This run uses the ASAP7 PDK with modified .lib files. The gates' delay, capacitance and power values were changed, so the results differ from those of the original ASAP7. The other PDK files (.lef, .gds, wire RC) are unchanged.

## src/rtl/vram_sys_arb_if.sv

```systemverilog
// rtl/vram_sys_arb_if.sv - requester, vram and read-return signals of the vram system port arbiter
interface vram_sys_arb_if #(
    parameter int WORD  = 32,
    parameter int ADDRW = 14
);
    logic             er_req;
    logic [ADDRW-1:0] er_addr;
    logic [WORD-1:0]  er_wmask;
    logic [WORD-1:0]  er_din;
    logic             er_ack;
    logic             er_rvalid;

    logic             cpu_req;
    logic [ADDRW-1:0] cpu_addr;
    logic [WORD-1:0]  cpu_wmask;
    logic [WORD-1:0]  cpu_din;
    logic             cpu_ack;
    logic             cpu_rvalid;

    logic [WORD-1:0]  rd_dout;
    logic [ADDRW-1:0] vram_addr;
    logic [WORD-1:0]  vram_wmask;
    logic [WORD-1:0]  vram_din;
    logic [WORD-1:0]  vram_dout;

    modport slave (
        input  er_req, er_addr, er_wmask, er_din,
        input  cpu_req, cpu_addr, cpu_wmask, cpu_din,
        input  vram_dout,
        output er_ack, er_rvalid, cpu_ack, cpu_rvalid,
        output rd_dout, vram_addr, vram_wmask, vram_din
    );

    modport master (
        output er_req, er_addr, er_wmask, er_din,
        output cpu_req, cpu_addr, cpu_wmask, cpu_din,
        output vram_dout,
        input  er_ack, er_rvalid, cpu_ack, cpu_rvalid,
        input  rd_dout, vram_addr, vram_wmask, vram_din
    );
endinterface

```

## src/rtl/vram_sys_arb.sv

```systemverilog
// rtl/vram_sys_arb.sv - vram system port arbiter: Earthrise priority, CPU starvation guard, read-return routing
module vram_sys_arb #(
    parameter int WORD     = 32,
    parameter int ADDRW    = 14,
    parameter int RD_LAT   = 2,
    parameter int MAX_WAIT = 8
) (
    input  logic          clk_sys,
    input  logic          rst_sys,
    vram_sys_arb_if.slave bus
);
    localparam logic [7:0]       MAX_WAIT_W = 8'(MAX_WAIT);
    localparam logic [WORD-1:0]  WORD_ZERO  = '0;
    localparam logic [ADDRW-1:0] ADDR_ZERO  = '0;

    logic             force_cpu;
    logic             cpu_gnt;
    logic             er_gnt;
    logic             rd_issue;
    logic [ADDRW-1:0] mux_addr;
    logic [WORD-1:0]  mux_wmask;
    logic [WORD-1:0]  mux_din;
    logic [7:0]       wait_q, wait_d;
    // Each stage holds {valid, owner}; owner 1 = CPU, 0 = Earthrise.
    logic [1:0]       pipe_q [RD_LAT];
    logic [1:0]       pipe_d [RD_LAT];

    always_comb begin
        force_cpu = (wait_q == MAX_WAIT_W);
        cpu_gnt   = !rst_sys && bus.cpu_req && (!bus.er_req || force_cpu);
        er_gnt    = !rst_sys && bus.er_req && !cpu_gnt;
    end

    always_comb begin
        mux_addr  = ADDR_ZERO;
        mux_wmask = WORD_ZERO;
        mux_din   = WORD_ZERO;
        if (cpu_gnt) begin
            mux_addr  = bus.cpu_addr;
            mux_wmask = bus.cpu_wmask;
            mux_din   = bus.cpu_din;
        end else if (er_gnt) begin
            mux_addr  = bus.er_addr;
            mux_wmask = bus.er_wmask;
            mux_din   = bus.er_din;
        end
        rd_issue = (cpu_gnt || er_gnt) && (mux_wmask == WORD_ZERO);
    end

    always_comb begin
        wait_d = wait_q;
        if (!bus.cpu_req || cpu_gnt) begin
            wait_d = 8'd0;
        end else if (wait_q != MAX_WAIT_W) begin
            wait_d = wait_q + 8'd1;
        end
    end

    always_comb begin
        pipe_d[0] = {rd_issue, cpu_gnt};
        for (int i = 1; i < RD_LAT; i++) begin
            pipe_d[i] = pipe_q[i-1];
        end
    end

    always_ff @(posedge clk_sys or posedge rst_sys) begin
        if (rst_sys) begin
            wait_q <= 8'd0;
            for (int i = 0; i < RD_LAT; i++) begin
                pipe_q[i] <= 2'b00;
            end
        end else begin
            wait_q <= wait_d;
            for (int i = 0; i < RD_LAT; i++) begin
                pipe_q[i] <= pipe_d[i];
            end
        end
    end

    assign bus.er_ack     = er_gnt;
    assign bus.cpu_ack    = cpu_gnt;
    assign bus.vram_addr  = mux_addr;
    assign bus.vram_wmask = mux_wmask;
    assign bus.vram_din   = mux_din;
    assign bus.er_rvalid  = pipe_q[RD_LAT-1][1] && !pipe_q[RD_LAT-1][0];
    assign bus.cpu_rvalid = pipe_q[RD_LAT-1][1] &&  pipe_q[RD_LAT-1][0];
    assign bus.rd_dout    = bus.vram_dout;
endmodule

```

## src/flat_wrapper.sv

```systemverilog
// flat-port wrapper written by rule: the top's interface ports become plain ports
module vram_sys_arb_flat 
#(
    parameter int WORD     = 32,
    parameter int ADDRW    = 14,
    parameter int RD_LAT   = 2,
    parameter int MAX_WAIT = 8
)
  (clk_sys, rst_sys, bus_er_req, bus_er_addr, bus_er_wmask, bus_er_din, bus_cpu_req, bus_cpu_addr, bus_cpu_wmask, bus_cpu_din, bus_vram_dout, bus_er_ack, bus_er_rvalid, bus_cpu_ack, bus_cpu_rvalid, bus_rd_dout, bus_vram_addr, bus_vram_wmask, bus_vram_din);
  vram_sys_arb_if #(.WORD(WORD), .ADDRW(ADDRW)) bus_i ();
  input  logic clk_sys;
  input  logic rst_sys;
  input wire logic [$bits(bus_i.er_req)-1:0] bus_er_req;
  input wire logic [$bits(bus_i.er_addr)-1:0] bus_er_addr;
  input wire logic [$bits(bus_i.er_wmask)-1:0] bus_er_wmask;
  input wire logic [$bits(bus_i.er_din)-1:0] bus_er_din;
  input wire logic [$bits(bus_i.cpu_req)-1:0] bus_cpu_req;
  input wire logic [$bits(bus_i.cpu_addr)-1:0] bus_cpu_addr;
  input wire logic [$bits(bus_i.cpu_wmask)-1:0] bus_cpu_wmask;
  input wire logic [$bits(bus_i.cpu_din)-1:0] bus_cpu_din;
  input wire logic [$bits(bus_i.vram_dout)-1:0] bus_vram_dout;
  output wire logic [$bits(bus_i.er_ack)-1:0] bus_er_ack;
  output wire logic [$bits(bus_i.er_rvalid)-1:0] bus_er_rvalid;
  output wire logic [$bits(bus_i.cpu_ack)-1:0] bus_cpu_ack;
  output wire logic [$bits(bus_i.cpu_rvalid)-1:0] bus_cpu_rvalid;
  output wire logic [$bits(bus_i.rd_dout)-1:0] bus_rd_dout;
  output wire logic [$bits(bus_i.vram_addr)-1:0] bus_vram_addr;
  output wire logic [$bits(bus_i.vram_wmask)-1:0] bus_vram_wmask;
  output wire logic [$bits(bus_i.vram_din)-1:0] bus_vram_din;
  assign bus_i.er_req = bus_er_req;
  assign bus_i.er_addr = bus_er_addr;
  assign bus_i.er_wmask = bus_er_wmask;
  assign bus_i.er_din = bus_er_din;
  assign bus_i.cpu_req = bus_cpu_req;
  assign bus_i.cpu_addr = bus_cpu_addr;
  assign bus_i.cpu_wmask = bus_cpu_wmask;
  assign bus_i.cpu_din = bus_cpu_din;
  assign bus_i.vram_dout = bus_vram_dout;
  assign bus_er_ack = bus_i.er_ack;
  assign bus_er_rvalid = bus_i.er_rvalid;
  assign bus_cpu_ack = bus_i.cpu_ack;
  assign bus_cpu_rvalid = bus_i.cpu_rvalid;
  assign bus_rd_dout = bus_i.rd_dout;
  assign bus_vram_addr = bus_i.vram_addr;
  assign bus_vram_wmask = bus_i.vram_wmask;
  assign bus_vram_din = bus_i.vram_din;
  vram_sys_arb #(.WORD(WORD), .ADDRW(ADDRW), .RD_LAT(RD_LAT), .MAX_WAIT(MAX_WAIT)) u_core (.clk_sys(clk_sys), .rst_sys(rst_sys), .bus(bus_i));
endmodule
```

## config.mk

```make
export PLATFORM = asap7
export DESIGN_NAME = vram_sys_arb_flat
export DESIGN_NICKNAME = d
export VERILOG_FILES = /design/src/rtl/vram_sys_arb_if.sv /design/src/rtl/vram_sys_arb.sv /design/src/flat_wrapper.sv
export SDC_FILE = /design/constraint.sdc
export NUM_CORES = 1
export LEC_CHECK = 0
export BC_NLDM_LIB_FILES = /design/modified/asap7sc7p5t_AO_RVT_FF_nldm_211120.lib /design/modified/asap7sc7p5t_INVBUF_RVT_FF_nldm_220122.lib /design/modified/asap7sc7p5t_OA_RVT_FF_nldm_211120.lib /design/modified/asap7sc7p5t_SIMPLE_RVT_FF_nldm_211120.lib /design/modified/asap7sc7p5t_SEQ_RVT_FF_nldm_220123.lib
export BUFFER_PORTS_ARGS = -buffer_cell BUFx4_ASAP7_75t_R
export CAP_MARGIN = 5
export CORE_ASPECT_RATIO = 0.9
export CORE_MARGIN = 1
export CORE_UTILIZATION = 35
export CORNER = BC
export CTS_CLUSTER_SIZE = 10
export DETAILED_ROUTE_END_ITERATION = 12
export GPL_ROUTABILITY_DRIVEN = 0
export PLACE_DENSITY = 0.86
export SLEW_MARGIN = 20
export SYNTH_ARGS = -nofsm -noshare
export SYNTH_HDL_FRONTEND = slang
export SYNTH_SLANG_ARGS = --single-unit
```

## constraint.sdc

```tcl
# times in ps, capacitances in fF
create_clock -name clk_sys -period 550 [get_ports clk_sys]
set_input_delay 82.5 -clock clk_sys [delete_from_list [all_inputs] [get_ports clk_sys]]
set_output_delay 82.5 -clock clk_sys [all_outputs]
set_load 0.5 [all_outputs]
```

## asap7_excerpts/config.mk

```make
# From asap7/config.mk (excerpt)
# A value set with ?= is a default, which the design's own settings replace.
export DONT_USE_CELLS          = *x1p*_ASAP7* *xp*_ASAP7*
export DONT_USE_CELLS          += SDF* ICG*
export IO_PLACER_H             ?= M4
export IO_PLACER_V             ?= M5
export MIN_ROUTING_LAYER       ?= M2
export MIN_CLK_ROUTING_LAYER   ?= M4
export MAX_ROUTING_LAYER       ?= M7
```

## asap7_excerpts/tech.lef

```lef
# From asap7/lef/asap7_tech_1x_201209.lef (excerpt)
LAYER M2
  TYPE ROUTING ;
  DIRECTION HORIZONTAL ;
  WIDTH 0.018 ;
  PITCH 0.045 0.036 ;
END M2
LAYER M3
  TYPE ROUTING ;
  DIRECTION VERTICAL ;
  PITCH 0.036 ;
  WIDTH 0.018 ;
END M3
LAYER M4
  TYPE ROUTING ;
  DIRECTION HORIZONTAL ;
  PITCH 0.048 ;
  WIDTH 0.024 ;
END M4
LAYER M5
  TYPE ROUTING ;
  DIRECTION VERTICAL ;
  PITCH 0.048 ;
  WIDTH 0.024 ;
END M5
LAYER M6
  TYPE ROUTING ;
  DIRECTION HORIZONTAL ;
  PITCH 0.064 ;
  WIDTH 0.032 ;
END M6
LAYER M7
  TYPE ROUTING ;
  DIRECTION VERTICAL ;
  PITCH 0.064 ;
  WIDTH 0.032 ;
  TYPE ROUTING ;
  DIRECTION VERTICAL ;
END M7
# From asap7/lef/asap7sc7p5t_28_R_1x_220121a.lef (excerpt)
SITE asap7sc7p5t
  CLASS CORE ;
  SIZE 0.054 BY 0.270 ;
END asap7sc7p5t
```

## asap7_excerpts/setRC.tcl

```tcl
# From asap7/setRC.tcl (excerpt)
# Resistance in kohm and capacitance in fF, per um of wire. Final timing uses extracted values instead.
set_layer_rc -layer M2 -resistance 4.62311E-02 -capacitance 1.84542E-01
set_layer_rc -layer M3 -resistance 3.63251E-02 -capacitance 1.53955E-01
set_layer_rc -layer M4 -resistance 2.03083E-02 -capacitance 1.89434E-01
set_layer_rc -layer M5 -resistance 1.93005E-02 -capacitance 1.71593E-01
set_layer_rc -layer M6 -resistance 1.18619E-02 -capacitance 1.76146E-01
set_layer_rc -layer M7 -resistance 1.25311E-02 -capacitance 1.47030E-01
set_wire_rc -signal -resistance 3.23151E-02 -capacitance 1.73323E-01
set_wire_rc -clock -resistance 5.13971E-02 -capacitance 1.44549E-01
```

## asap7_excerpts/modified/cells.lib

```liberty
/* Modified .lib (not the original ASAP7 values) */
/* Excerpt of the modified library that the flow read. Cells: for some kinds of gate, the type with
   the most instances after synthesis. Some cells of the worst setup path after synthesis are
   included. Some of that path's arcs have their delay table, with only the index points near the
   path's slews and loads. Where several tables fit an arc's edges, the slowest sets its delay;
   tables that set no delay on this path are left out. Further tables are examples, with their first
   few index points only. Units and nominal conditions, the same in each file, are given once.
   Everything else is left out. */
/* /design/modified/asap7sc7p5t_AO_RVT_FF_nldm_211120.lib (modified) */
library (asap7sc7p5t_AO_RVT_FF_nldm_211120) {
  delay_model : table_lookup;
  capacitive_load_unit (1,ff);
  leakage_power_unit : "1pW";
  time_unit : "1ps";
  voltage_unit : "1V";
  input_threshold_pct_fall : 50;
  input_threshold_pct_rise : 50;
  nom_voltage : 0.77;
  output_threshold_pct_fall : 50;
  output_threshold_pct_rise : 50;
  slew_lower_threshold_pct_fall : 10;
  slew_lower_threshold_pct_rise : 10;
  slew_upper_threshold_pct_fall : 90;
  slew_upper_threshold_pct_rise : 90;
  lu_table_template (delay_template_7x7_x1) {
    variable_1 : input_net_transition;
    variable_2 : total_output_net_capacitance;
  }
  power_lut_template (power_template_7x7_x1) {
    variable_1 : input_transition_time;
    variable_2 : total_output_net_capacitance;
  }
  cell (AO22x1_ASAP7_75t_R) {
    area : 0.13122;
    leakage_power () {
      value : 47.4392;
    }
    pin (Y) {
      direction : output;
      function : "(A1 * A2) + (B1 * B2)";
      max_capacitance : 46.08;
      timing () {
        related_pin : "B1";
        timing_sense : positive_unate;
        timing_type : combinational;
        when : "(!A1 * A2 * B2)";
        cell_fall (delay_template_7x7_x1) {
          index_1 ("5, 10, 20, 40");
          index_2 ("0.72, 1.44");
          values ( \
            "26.3171, 29.7991", \
            "28.3759, 31.8508", \
            "33.0206, 36.4616", \
            "40.6678, 44.2223" \
          );
        }
      }
      internal_power () {
        related_pin : "B2";
        when : "(!A1 * !A2 * B1)";
        rise_power (power_template_7x7_x1) {
          index_1 ("5, 10");
          index_2 ("0.72, 1.44, 2.88");
          values ( \
            "0.15579, 0.16216, 0.169072", \
            "0.150504, 0.156503, 0.163498" \
          );
        }
      }
    }
    pin (A1) {
      direction : input;
      capacitance : 0.327946;
    }
    pin (A2) {
      direction : input;
      capacitance : 0.356363;
    }
    pin (B1) {
      direction : input;
      capacitance : 0.347194;
    }
    pin (B2) {
      direction : input;
      capacitance : 0.368242;
    }
  }
}
/* /design/modified/asap7sc7p5t_INVBUF_RVT_FF_nldm_220122.lib (modified) */
library (asap7sc7p5t_INVBUF_RVT_FF_nldm_211120) {
  lu_table_template (delay_template_7x7_x1) {
    variable_1 : input_net_transition;
    variable_2 : total_output_net_capacitance;
  }
  power_lut_template (power_template_7x7_x1) {
    variable_1 : input_transition_time;
    variable_2 : total_output_net_capacitance;
  }
  cell (BUFx2_ASAP7_75t_R) {
    area : 0.0729;
    leakage_power () {
      value : 46.0987;
    }
    pin (Y) {
      direction : output;
      function : "A";
      max_capacitance : 92.16;
      internal_power () {
        related_pin : "A";
        rise_power (power_template_7x7_x1) {
          index_1 ("5, 10");
          index_2 ("1.44, 2.88, 5.76");
          values ( \
            "0.254597, 0.266216, 0.278547", \
            "0.246976, 0.257093, 0.268833" \
          );
        }
      }
    }
    pin (A) {
      direction : input;
      capacitance : 0.634746;
    }
  }
  cell (BUFx3_ASAP7_75t_R) {
    area : 0.08748;
    pin (Y) {
      direction : output;
      function : "A";
      max_capacitance : 92.16;
      timing () {
        related_pin : "A";
        timing_sense : positive_unate;
        timing_type : combinational;
        cell_fall (delay_template_7x7_x1) {
          index_1 ("10, 20");
          index_2 ("1.44, 2.88, 5.76, 11.52");
          values ( \
            "18.4775, 20.6371, 24.2679, 30.6994", \
            "22.6105, 24.7649, 28.4026, 34.8513" \
          );
        }
      }
    }
    pin (A) {
      direction : input;
      capacitance : 0.762864;
    }
  }
  cell (INVx1_ASAP7_75t_R) {
    area : 0.04374;
    leakage_power () {
      value : 25.1145;
    }
    pin (Y) {
      direction : output;
      function : "!A";
      max_capacitance : 46.08;
      timing () {
        related_pin : "A";
        timing_sense : negative_unate;
        timing_type : combinational;
        cell_rise (delay_template_7x7_x1) {
          index_1 ("5, 10");
          index_2 ("0.72, 1.44, 2.88");
          values ( \
            "6.02323, 8.31348, 12.7982", \
            "7.73729, 10.2637, 14.7282" \
          );
        }
      }
    }
    pin (A) {
      direction : input;
      capacitance : 0.533298;
    }
  }
}
/* /design/modified/asap7sc7p5t_OA_RVT_FF_nldm_211120.lib (modified) */
library (asap7sc7p5t_OA_RVT_FF_nldm_211120) {
  lu_table_template (delay_template_7x7_x1) {
    variable_1 : input_net_transition;
    variable_2 : total_output_net_capacitance;
  }
  cell (OA21x2_ASAP7_75t_R) {
    area : 0.10206;
    leakage_power () {
      value : 67.484;
    }
    pin (Y) {
      direction : output;
      function : "(A1 * B) + (A2 * B)";
      max_capacitance : 92.16;
      timing () {
        related_pin : "A2";
        timing_sense : positive_unate;
        timing_type : combinational;
        cell_fall (delay_template_7x7_x1) {
          index_1 ("10, 20");
          index_2 ("1.44, 2.88");
          values ( \
            "20.8482, 23.623", \
            "24.2681, 27.0563" \
          );
        }
      }
    }
    pin (A1) {
      direction : input;
      capacitance : 0.69256;
    }
    pin (A2) {
      direction : input;
      capacitance : 0.726309;
    }
    pin (B) {
      direction : input;
      capacitance : 0.71268;
    }
  }
}
/* /design/modified/asap7sc7p5t_SIMPLE_RVT_FF_nldm_211120.lib (modified) */
library (asap7sc7p5t_SIMPLE_RVT_FF_nldm_250407) {
  lu_table_template (delay_template_7x7) {
    variable_1 : input_net_transition;
    variable_2 : total_output_net_capacitance;
  }
  cell (AND3x1_ASAP7_75t_R) {
    area : 0.08748;
    cell_leakage_power : 65.1271;
    leakage_power () {
      value : 65.1271;
    }
    pin (Y) {
      direction : output;
      function : "(A * B * C)";
      max_capacitance : 46.08;
      timing () {
        related_pin : "A";
        timing_sense : positive_unate;
        timing_type : combinational;
        cell_rise (delay_template_7x7) {
          index_1 ("5, 10");
          index_2 ("0.72, 1.44");
          values ( \
            "16.9965, 19.7588", \
            "18.3515, 21.0985" \
          );
        }
      }
    }
    pin (A) {
      direction : input;
      capacitance : 0.653322;
    }
    pin (B) {
      direction : input;
      capacitance : 0.612447;
    }
    pin (C) {
      direction : input;
      capacitance : 0.645417;
    }
  }
  cell (NAND2x1_ASAP7_75t_R) {
    area : 0.08748;
    cell_leakage_power : 39.4323;
    leakage_power () {
      value : 39.4323;
    }
    pin (Y) {
      direction : output;
      function : "(!A) + (!B)";
      max_capacitance : 46.08;
      timing () {
        related_pin : "A";
        timing_sense : negative_unate;
        timing_type : combinational;
        cell_fall (delay_template_7x7) {
          index_1 ("20, 40, 80");
          index_2 ("0.72, 1.44");
          values ( \
            "9.38655, 11.7493", \
            "11.0014, 14.0113", \
            "12.2422, 16.3175" \
          );
        }
      }
    }
    pin (A) {
      direction : input;
      capacitance : 0.787655;
    }
    pin (B) {
      direction : input;
      capacitance : 0.788801;
    }
  }
  cell (NOR2x1_ASAP7_75t_R) {
    area : 0.08748;
    cell_leakage_power : 41.7443;
    leakage_power () {
      value : 41.7443;
    }
    pin (Y) {
      direction : output;
      function : "(!A * !B)";
      max_capacitance : 46.08;
      timing () {
        related_pin : "A";
        timing_sense : negative_unate;
        timing_type : combinational;
        cell_rise (delay_template_7x7) {
          index_1 ("5, 10");
          index_2 ("0.72, 1.44, 2.88");
          values ( \
            "8.9924, 11.496, 16.3928", \
            "10.6076, 13.1912, 18.1125" \
          );
        }
      }
    }
    pin (A) {
      direction : input;
      capacitance : 1.14391;
    }
    pin (B) {
      direction : input;
      capacitance : 1.1594;
    }
  }
  cell (OR4x1_ASAP7_75t_R) {
    area : 0.10206;
    cell_leakage_power : 71.0217;
    leakage_power () {
      value : 71.0217;
    }
    pin (Y) {
      direction : output;
      function : "(A) + (B) + (C) + (D)";
      max_capacitance : 46.08;
    }
    pin (A) {
      direction : input;
      capacitance : 0.742331;
    }
    pin (B) {
      direction : input;
      capacitance : 0.693419;
    }
    pin (C) {
      direction : input;
      capacitance : 0.691937;
    }
    pin (D) {
      direction : input;
      capacitance : 0.712401;
    }
  }
  cell (OR5x1_ASAP7_75t_R) {
    area : 0.11664;
    pin (Y) {
      direction : output;
      function : "(A) + (B) + (C) + (D) + (E)";
      max_capacitance : 46.08;
      timing () {
        related_pin : "D";
        timing_sense : positive_unate;
        timing_type : combinational;
        cell_fall (delay_template_7x7) {
          index_1 ("10, 20");
          index_2 ("0.72, 1.44");
          values ( \
            "43.7699, 48.1218", \
            "46.0349, 50.3867" \
          );
        }
      }
    }
    pin (A) {
      direction : input;
      capacitance : 0.641094;
    }
    pin (B) {
      direction : input;
      capacitance : 0.5904;
    }
    pin (C) {
      direction : input;
      capacitance : 0.588136;
    }
    pin (D) {
      direction : input;
      capacitance : 0.588594;
    }
    pin (E) {
      direction : input;
      capacitance : 0.634663;
    }
  }
  cell (TIEHIx1_ASAP7_75t_R) {
    area : 0.04374;
    cell_leakage_power : 0.432423;
    leakage_power () {
      value : 0.432423;
    }
    pin (H) {
      direction : output;
      function : "1";
    }
  }
  cell (XOR2x2_ASAP7_75t_R) {
    area : 0.16038;
    cell_leakage_power : 89.9004;
    leakage_power () {
      value : 89.9004;
    }
    pin (Y) {
      direction : output;
      function : "(A * !B) + (!A * B)";
      max_capacitance : 92.16;
      timing () {
        related_pin : "A";
        timing_sense : non_unate;
        timing_type : combinational;
        cell_rise (delay_template_7x7) {
          index_1 ("5, 10");
          index_2 ("1.44, 2.88");
          values ( \
            "38.2576, 42.5393", \
            "40.6877, 44.9763" \
          );
        }
      }
    }
    pin (A) {
      direction : input;
      capacitance : 0.926118;
    }
    pin (B) {
      direction : input;
      capacitance : 1.00602;
    }
  }
}
/* /design/modified/asap7sc7p5t_SEQ_RVT_FF_nldm_220123.lib (modified) */
library (asap7sc7p5t_SEQ_RVT_FF_nldm_220123) {
  lu_table_template (delay_template_7x7) {
    variable_1 : input_net_transition;
    variable_2 : total_output_net_capacitance;
  }
  power_lut_template (passive_power_template_7x1) {
    variable_1 : input_transition_time;
  }
  cell (DFFASRHQNx1_ASAP7_75t_R) {
    area : 0.37908;
    leakage_power () {
      value : 160.164;
    }
    pin (QN) {
      direction : output;
      function : "IQN";
      max_capacitance : 46.08;
      timing () {
        related_pin : "CLK";
        timing_sense : non_unate;
        timing_type : rising_edge;
        cell_rise (delay_template_7x7) {
          index_1 ("5, 10, 20");
          index_2 ("2.88, 5.76");
          values ( \
            "58.8079, 71.0989", \
            "60.7484, 73.0369", \
            "64.1872, 76.4795" \
          );
        }
      }
    }
    pin (CLK) {
      direction : input;
      capacitance : 0.382396;
      internal_power () {
        when : "(!D * !RESETN * !SETN * !QN)";
        rise_power (passive_power_template_7x1) {
          index_1 ("5, 10, 20");
          values ( \
            "0.451575, 0.445041, 0.438712" \
          );
        }
      }
    }
    pin (D) {
      direction : input;
      capacitance : 0.473806;
    }
    pin (RESETN) {
      direction : input;
      capacitance : 0.610211;
    }
    pin (SETN) {
      direction : input;
      capacitance : 0.88499;
    }
    ff (IQN,IQNN) {
      clear : "!SETN";
      clocked_on : "CLK";
      next_state : "!D";
      preset : "!RESETN";
    }
  }
}
```

Results with the modified .lib:
### After elaboration in Yosys (flattened, before gate mapping)

Index checks and enable logic that the tools add are counted.

| storage, ports and cells | value |
|---|---|
| register bits after elaboration | 12 |
| logic and storage cells | 31 |

| operators by class | value |
|---|---|
| add/sub/neg operators | 1 |
| equal/unequal tests | 2 |
| muxes and demuxes | 8 |
| reductions and logical operators | 17 |

Operator list:

| operator | count |
|---|---|
| $mux W32 | 4 |
| $logic_not A32 Y1 | 1 |
| $mux W14 | 2 |
| $mux W8 | 2 |
| $add A8 B1 Y8 const B | 1 |
| $eq A8 B4 Y1 const B | 1 |
| $ne A8 B4 Y1 const B | 1 |
| $logic_and A1 B1 Y1 | 7 |
| $logic_not A1 Y1 | 5 |
| $logic_or A1 B1 Y1 | 3 |
| $reduce_bool A2 Y1 | 1 |

### Depth between registers and ports, before layout

| depth | value |
|---|---|
| depth in word-level cells | 9 |
| mapped depth | 7 |
| gate-level depth less buffers | 6 |

### Worst setup path before layout

OpenSTA, ideal clock, no wires.

| path | value |
|---|---|
| kind | reg-to-output |
| start point | reg u_core.wait_q[0] |
| end point | out bus_vram_addr[10] |
| data arrival time | 253.7 ps |
| required time | 467.5 ps |
| slack | 213.8 ps |
| stages on the path, launching flop included | 8 |
| path buffers | 3 |
| path through | DFFASRHQNx1 NAND2x1 OR5x1 BUFx3 OA21x2 BUFx3 BUFx2 AO22x1 |

| on the way | value |
|---|---|
| longest elaborated chain between the ends | 7 |

RTL lines:

| element | RTL line | RTL |
|---|---|---|
| start: declaration | vram_sys_arb.sv:23 | `logic [7:0] wait_q, wait_d;` |
| start signal: assignment | vram_sys_arb.sv:73 | `wait_q <= wait_d;` |
| $eq A8 B4 Y1 (*) | vram_sys_arb.sv:29 | `force_cpu = (wait_q == MAX_WAIT_W);` |
| $logic_or A1 B1 Y1 (*) | vram_sys_arb.sv:30 | `cpu_gnt = !rst_sys && bus.cpu_req && (!bus.er_req \|\| force_cpu);` |
| $logic_and A1 B1 Y1 (*) | vram_sys_arb.sv:30 |  |
| $logic_not A1 Y1 | vram_sys_arb.sv:31 | `er_gnt = !rst_sys && bus.er_req && !cpu_gnt;` |
| $logic_and A1 B1 Y1 | vram_sys_arb.sv:31 |  |
| $mux W14 | vram_sys_arb.sv:42 | `end else if (er_gnt) begin` |
| $mux W14 (*) | vram_sys_arb.sv:38 | `if (cpu_gnt) begin` |
| end: declaration | flat_wrapper.sv:27 | `output wire logic [$bits(bus_i.vram_addr)-1:0] bus_vram_addr;` |

Mark *: on every way between the ends. The rest lies on a longest branch, timed or not.

### Worst setup path in the final report

| path | value |
|---|---|
| start point | reg u_core.wait_q[0] |
| end point | out bus_vram_din[17] |

| on the way | value |
|---|---|
| longest elaborated chain between the ends | 7 |

RTL lines:

| element | RTL line | RTL |
|---|---|---|
| $eq A8 B4 Y1 (*) | vram_sys_arb.sv:29 |  |
| $logic_or A1 B1 Y1 (*) | vram_sys_arb.sv:30 |  |
| $logic_and A1 B1 Y1 (*) | vram_sys_arb.sv:30 |  |
| $logic_not A1 Y1 | vram_sys_arb.sv:31 |  |
| $logic_and A1 B1 Y1 | vram_sys_arb.sv:31 |  |
| $mux W32 | vram_sys_arb.sv:42 |  |
| $mux W32 (*) | vram_sys_arb.sv:38 |  |
| end: declaration | flat_wrapper.sv:29 | `output wire logic [$bits(bus_i.vram_din)-1:0] bus_vram_din;` |

Marked as above.

### Cells and area after synthesis, for the excerpt's cell types

Cells by type:

| cell type | count | total area (um^2) |
|---|---|---|
| AO22x1 | 73 | 9.579 |
| BUFx2 | 46 | 3.353 |
| AND3x1 | 15 | 1.312 |
| DFFASRHQNx1 | 12 | 4.549 |
| OR4x1 | 10 | 1.021 |
| NAND2x1 | 7 | 0.612 |
| INVx1 | 7 | 0.306 |
| OR5x1 | 6 | 0.700 |
| OA21x2 | 5 | 0.510 |
| BUFx3 | 3 | 0.262 |
| XOR2x2 | 2 | 0.321 |
| NOR2x1 | 2 | 0.175 |
| TIEHIx1 | 1 | 0.044 |
| types not in the excerpt (12) | 34 | 3.383 |
| all cells | 223 | 26.127 |

### Cell delays on the worst setup path before layout

OpenSTA, ideal clock, no wires.

| start of the path | value |
|---|---|
| kind | reg-to-output |
| launch clock arrival | 0.0 ps |

Arc by arc:

| cell type | arc | edge in and out | slew at the input (ps) | output load (fF) | arc delay (ps) |
|---|---|---|---|---|---|
| DFFASRHQNx1 | CLK->QN | rise->rise | 0.0 | 5.03 | 66.1 |
| NAND2x1 | A->Y | rise->fall | 50.4 | 0.59 | 10.7 |
| OR5x1 | D->Y | fall->fall | 15.1 | 0.76 | 45.2 |
| BUFx3 | A->Y | fall->fall | 16.2 | 5.51 | 26.5 |
| OA21x2 | A2->Y | fall->fall | 16.8 | 1.80 | 23.9 |
| BUFx3 | A->Y | fall->fall | 10.6 | 5.60 | 24.3 |
| BUFx2 | A->Y | fall->fall | 16.8 | 3.43 | 26.9 |
| AO22x1 | B1->Y | fall->fall | 16.0 | 0.50 | 30.1 |

| end of the path | value |
|---|---|
| data arrival time | 253.7 ps |
| required time | 467.5 ps |
| slack | 213.8 ps |

Results with the modified .lib:
==> flow_summary.ini <==
[grt]
overflow = 0
track_usage_pct = 14.0
grt_pass1_wl_um = 1930
grt_max_degree = 77
grt_pass1_vias = 3301

[timing]
setup_viol = 0
drv_slew = 0
fmaxAchievable_ghz = 2.14
final.setup_skew_ps = 3.10
final.setup.tns_ps = 0
worstMarginPinSlew_ps = 183
hold_viol = 0
min_period_ps = 468
grt_setup_unrepaired = no
slew_headroom_pct = 42.9
period_share_pct = 85.1
holdWs_ps = 41.3

[power]
combPwrFrac_pct = 69.8
p_per_area_mw_per_mm2 = 3070
pwr-share-clk_pct = 11.2
p_sw_share_pct = 23.5
peakVddDrop_mv = 0.800
power_switching_w = 0.0000357
pwr-share-seq_pct = 19.0
p_int_w = 0.000116
total_power_w = 0.000152
leakagePower_nw = 18.8

[routing]
vias = 3592
wl_m2_um = 388
wl_per_cell_um = 2.85
drt_wl_total_um = 1400
firstDrtPassIters = 3
first_iter_violations = 82
final_antenna_net_count = 0
m3_length_um = 552
vias_per_cell = 7.35
wl_m4_um = 236
drc = 0

[run]
maxCapViolCount = 0

[critical_path]
criticalPathCategory = reg -> out
required_ps = 468
start_kind = register
cp_max_fo = 75
arrival_ps = 385
cp-end-kind = primary output

[die]
initial_core_util_pct = 35.6
dieHeight_um = 10.2
io_pins = 306
row_count = 30
die_area_um2 = 113
core_um2 = 73.5
die_width_um = 11.1

[yosys]
yosysWarnings = 1
yosysTopAreaCell = AO22x1
ys_ff_latch = 12
synthTopCellsByArea = AO22x1 37%, DFFASRHQNx1 17%, BUFx2 13%
netlist.area_leader.share_pct = 36.7
synth_seq_area_share_pct = 17.4
postSynthCellCount = 223
synthesis.area_um2 = 26.1
synth.avg_cell_area_um2 = 0.117
synth_cell_type_count = 25

[clocking]
clock_latency_ps = 40
cts_max_level = 1
cts.sinks = 12
postCtsSetupBuffers = 0
cts_hold_buf = 0
cts_buffer_depth = 2
cts_buffers = 3
cts_tree = done
ctsResizeCount = 0
cts.clk_slew.worst_paths_ps = 19
cts-root-buf = BUFx2

[finish]
nNetsFinal = 623
filler_cell_count = 393
layout-drive-gt1-share_pct = 62.5
antenna-diode-count = 0
area_growth_pct = 89.7

[outcome]
status = complete, no violations

[worst_hold_path]
min_path_type = reg -> reg

[placement]
io_buffers = 241
dp_hpwl_um = 1210
cells by family after synthesis:
logic type | count (synthesis) | synth area share [%]
compound gates | 88 | 43.0
xor+xnor | 2 | 1.23
buf+inv | 57 | 15.2
flops | 12 | 17.4
other cells | 1 | 0.167
simple gates | 63 | 23.0
metal layers:
metal / vias up / part of all wire [%] / track usage (%)
M7: - / 0 / 0
M6: 0 / 0.21 / 0.514
M5: 16 / 15 / 10.5
M4: 194 / 17 / 8.23
M3: 381 / 40 / 24.9
M2: 1746 / 28 / 25.6
M1: 1255 / - / -
placed cells by master, fill, tap and decap left out:
| master | n |
|---|---|
| AO32x1 | 4 |
| AO21x1 | 1 |
| AND2x2 | 7 |
| OA21x2 | 5 |
| AND5x1 | 1 |
| AND4x1 | 2 |
| OR4x1 | 10 |
| INVx2 | 1 |
| BUFx4 | 241 |
| AO22x1 | 73 |
| NAND2x1 | 7 |
| BUFx2 | 3 |
| OR2x2 | 2 |
| OR3x2 | 3 |
| XOR2x2 | 2 |
| OR5x1 | 6 |
| INVx1 | 7 |
| OR3x1 | 7 |
| TIEHIx1 | 12 |
| NOR2x1 | 2 |
| AND3x1 | 15 |
| OA211x2 | 4 |
| NOR3x1 | 1 |
| DFFASRHQNx1 | 12 |
| OAI21x1 | 1 |
registers in the layout (all words and copies together) (netlist names):
signal	count
u_core.wait_q	8
u_core.pipe_q	2
u_core.pipe_d	2
layout make-up:
cell class,count,area (µm²),share of cell area (%)
Tie cell,12,0.525,1.06
Tap cell,60,1.75,3.53
Timing Repair Buffer,241,24.6,49.6
Sequential cell,12,4.55,9.18
Clock buffer,3,0.219,0.441
Multi-Input combinational cell,153,17.6,35.4
Inverter,8,0.365,0.736
per-stage QoR:
step / setup slack, ps / instance area [µm²] / std cells / utilization [%]
2_1_floorplan: 214 / 26.6 / 234 / -
3_3_place_gp: 138 / 49.3 / 486 / 67.1
3_5_place_dp: 135 / 49.3 / 486 / 67.1
4_1_cts: 90.9 / 49.6 / 489 / 67.4
5_1_grt: 70.5 / 49.6 / 489 / 67.4
6_report: 82.1 / 49.6 / 489 / 67.4
power by group through the flow:
stage               sequential [W]  clock (W)  combinational (W)
global placement         0.0000296          0           0.000106
finish                   0.0000289  0.0000171           0.000106
global route             0.0000289  0.0000177           0.000109
CTS                      0.0000288  0.0000169           0.000106
floorplan                0.0000294          0          0.0000360
detailed placement       0.0000296          0           0.000106
synthesized netlist by cell type:
library cell  instances
OR3x2                 3
INVx1                 7
NOR3x1                1
DFFASRHQNx1          12
INVx2                 1
BUFx3                 3
OA21x2                5
TIEHIx1               1
OAI21x1               1
AND5x1                1
OR2x2                 2
OR4x1                10
AO32x1                4
OR3x1                 7
AND2x2                7
NAND2x1               7
AO22x1               73
OA211x2               4
NOR2x1                2
BUFx2                46
AND3x1               15
AND4x1                2
XOR2x2                2
OR5x1                 6
AO21x1                1
final timing paths:
path / slack [ps] / startpoint / end / depth (start not counted)
min: 41 / u_core.pipe_d[1] / u_core.pipe_q[1] / 1
min reg2reg: 41 / u_core.pipe_d[1] / u_core.pipe_q[1] / 1
max: 82 / u_core.wait_q[0] / bus_vram_din[17] / 5
max reg2reg: 185 / u_core.wait_q[0] / u_core.pipe_d[1] / 6
max in group asynchronous: 479 / rst_sys / u_core.wait_q[7] / 2
min in group asynchronous: 56 / rst_sys / u_core.wait_q[4] / 2
worst max-delay path, cell delays in order, from the launching register on:
cell and delay [ps]:
DFFASRHQNx1 76, NAND2x1 11, OR5x1 71, OA21x2 76, AO22x1 64, BUFx4 30
Power figures use the tool's default switching activity.
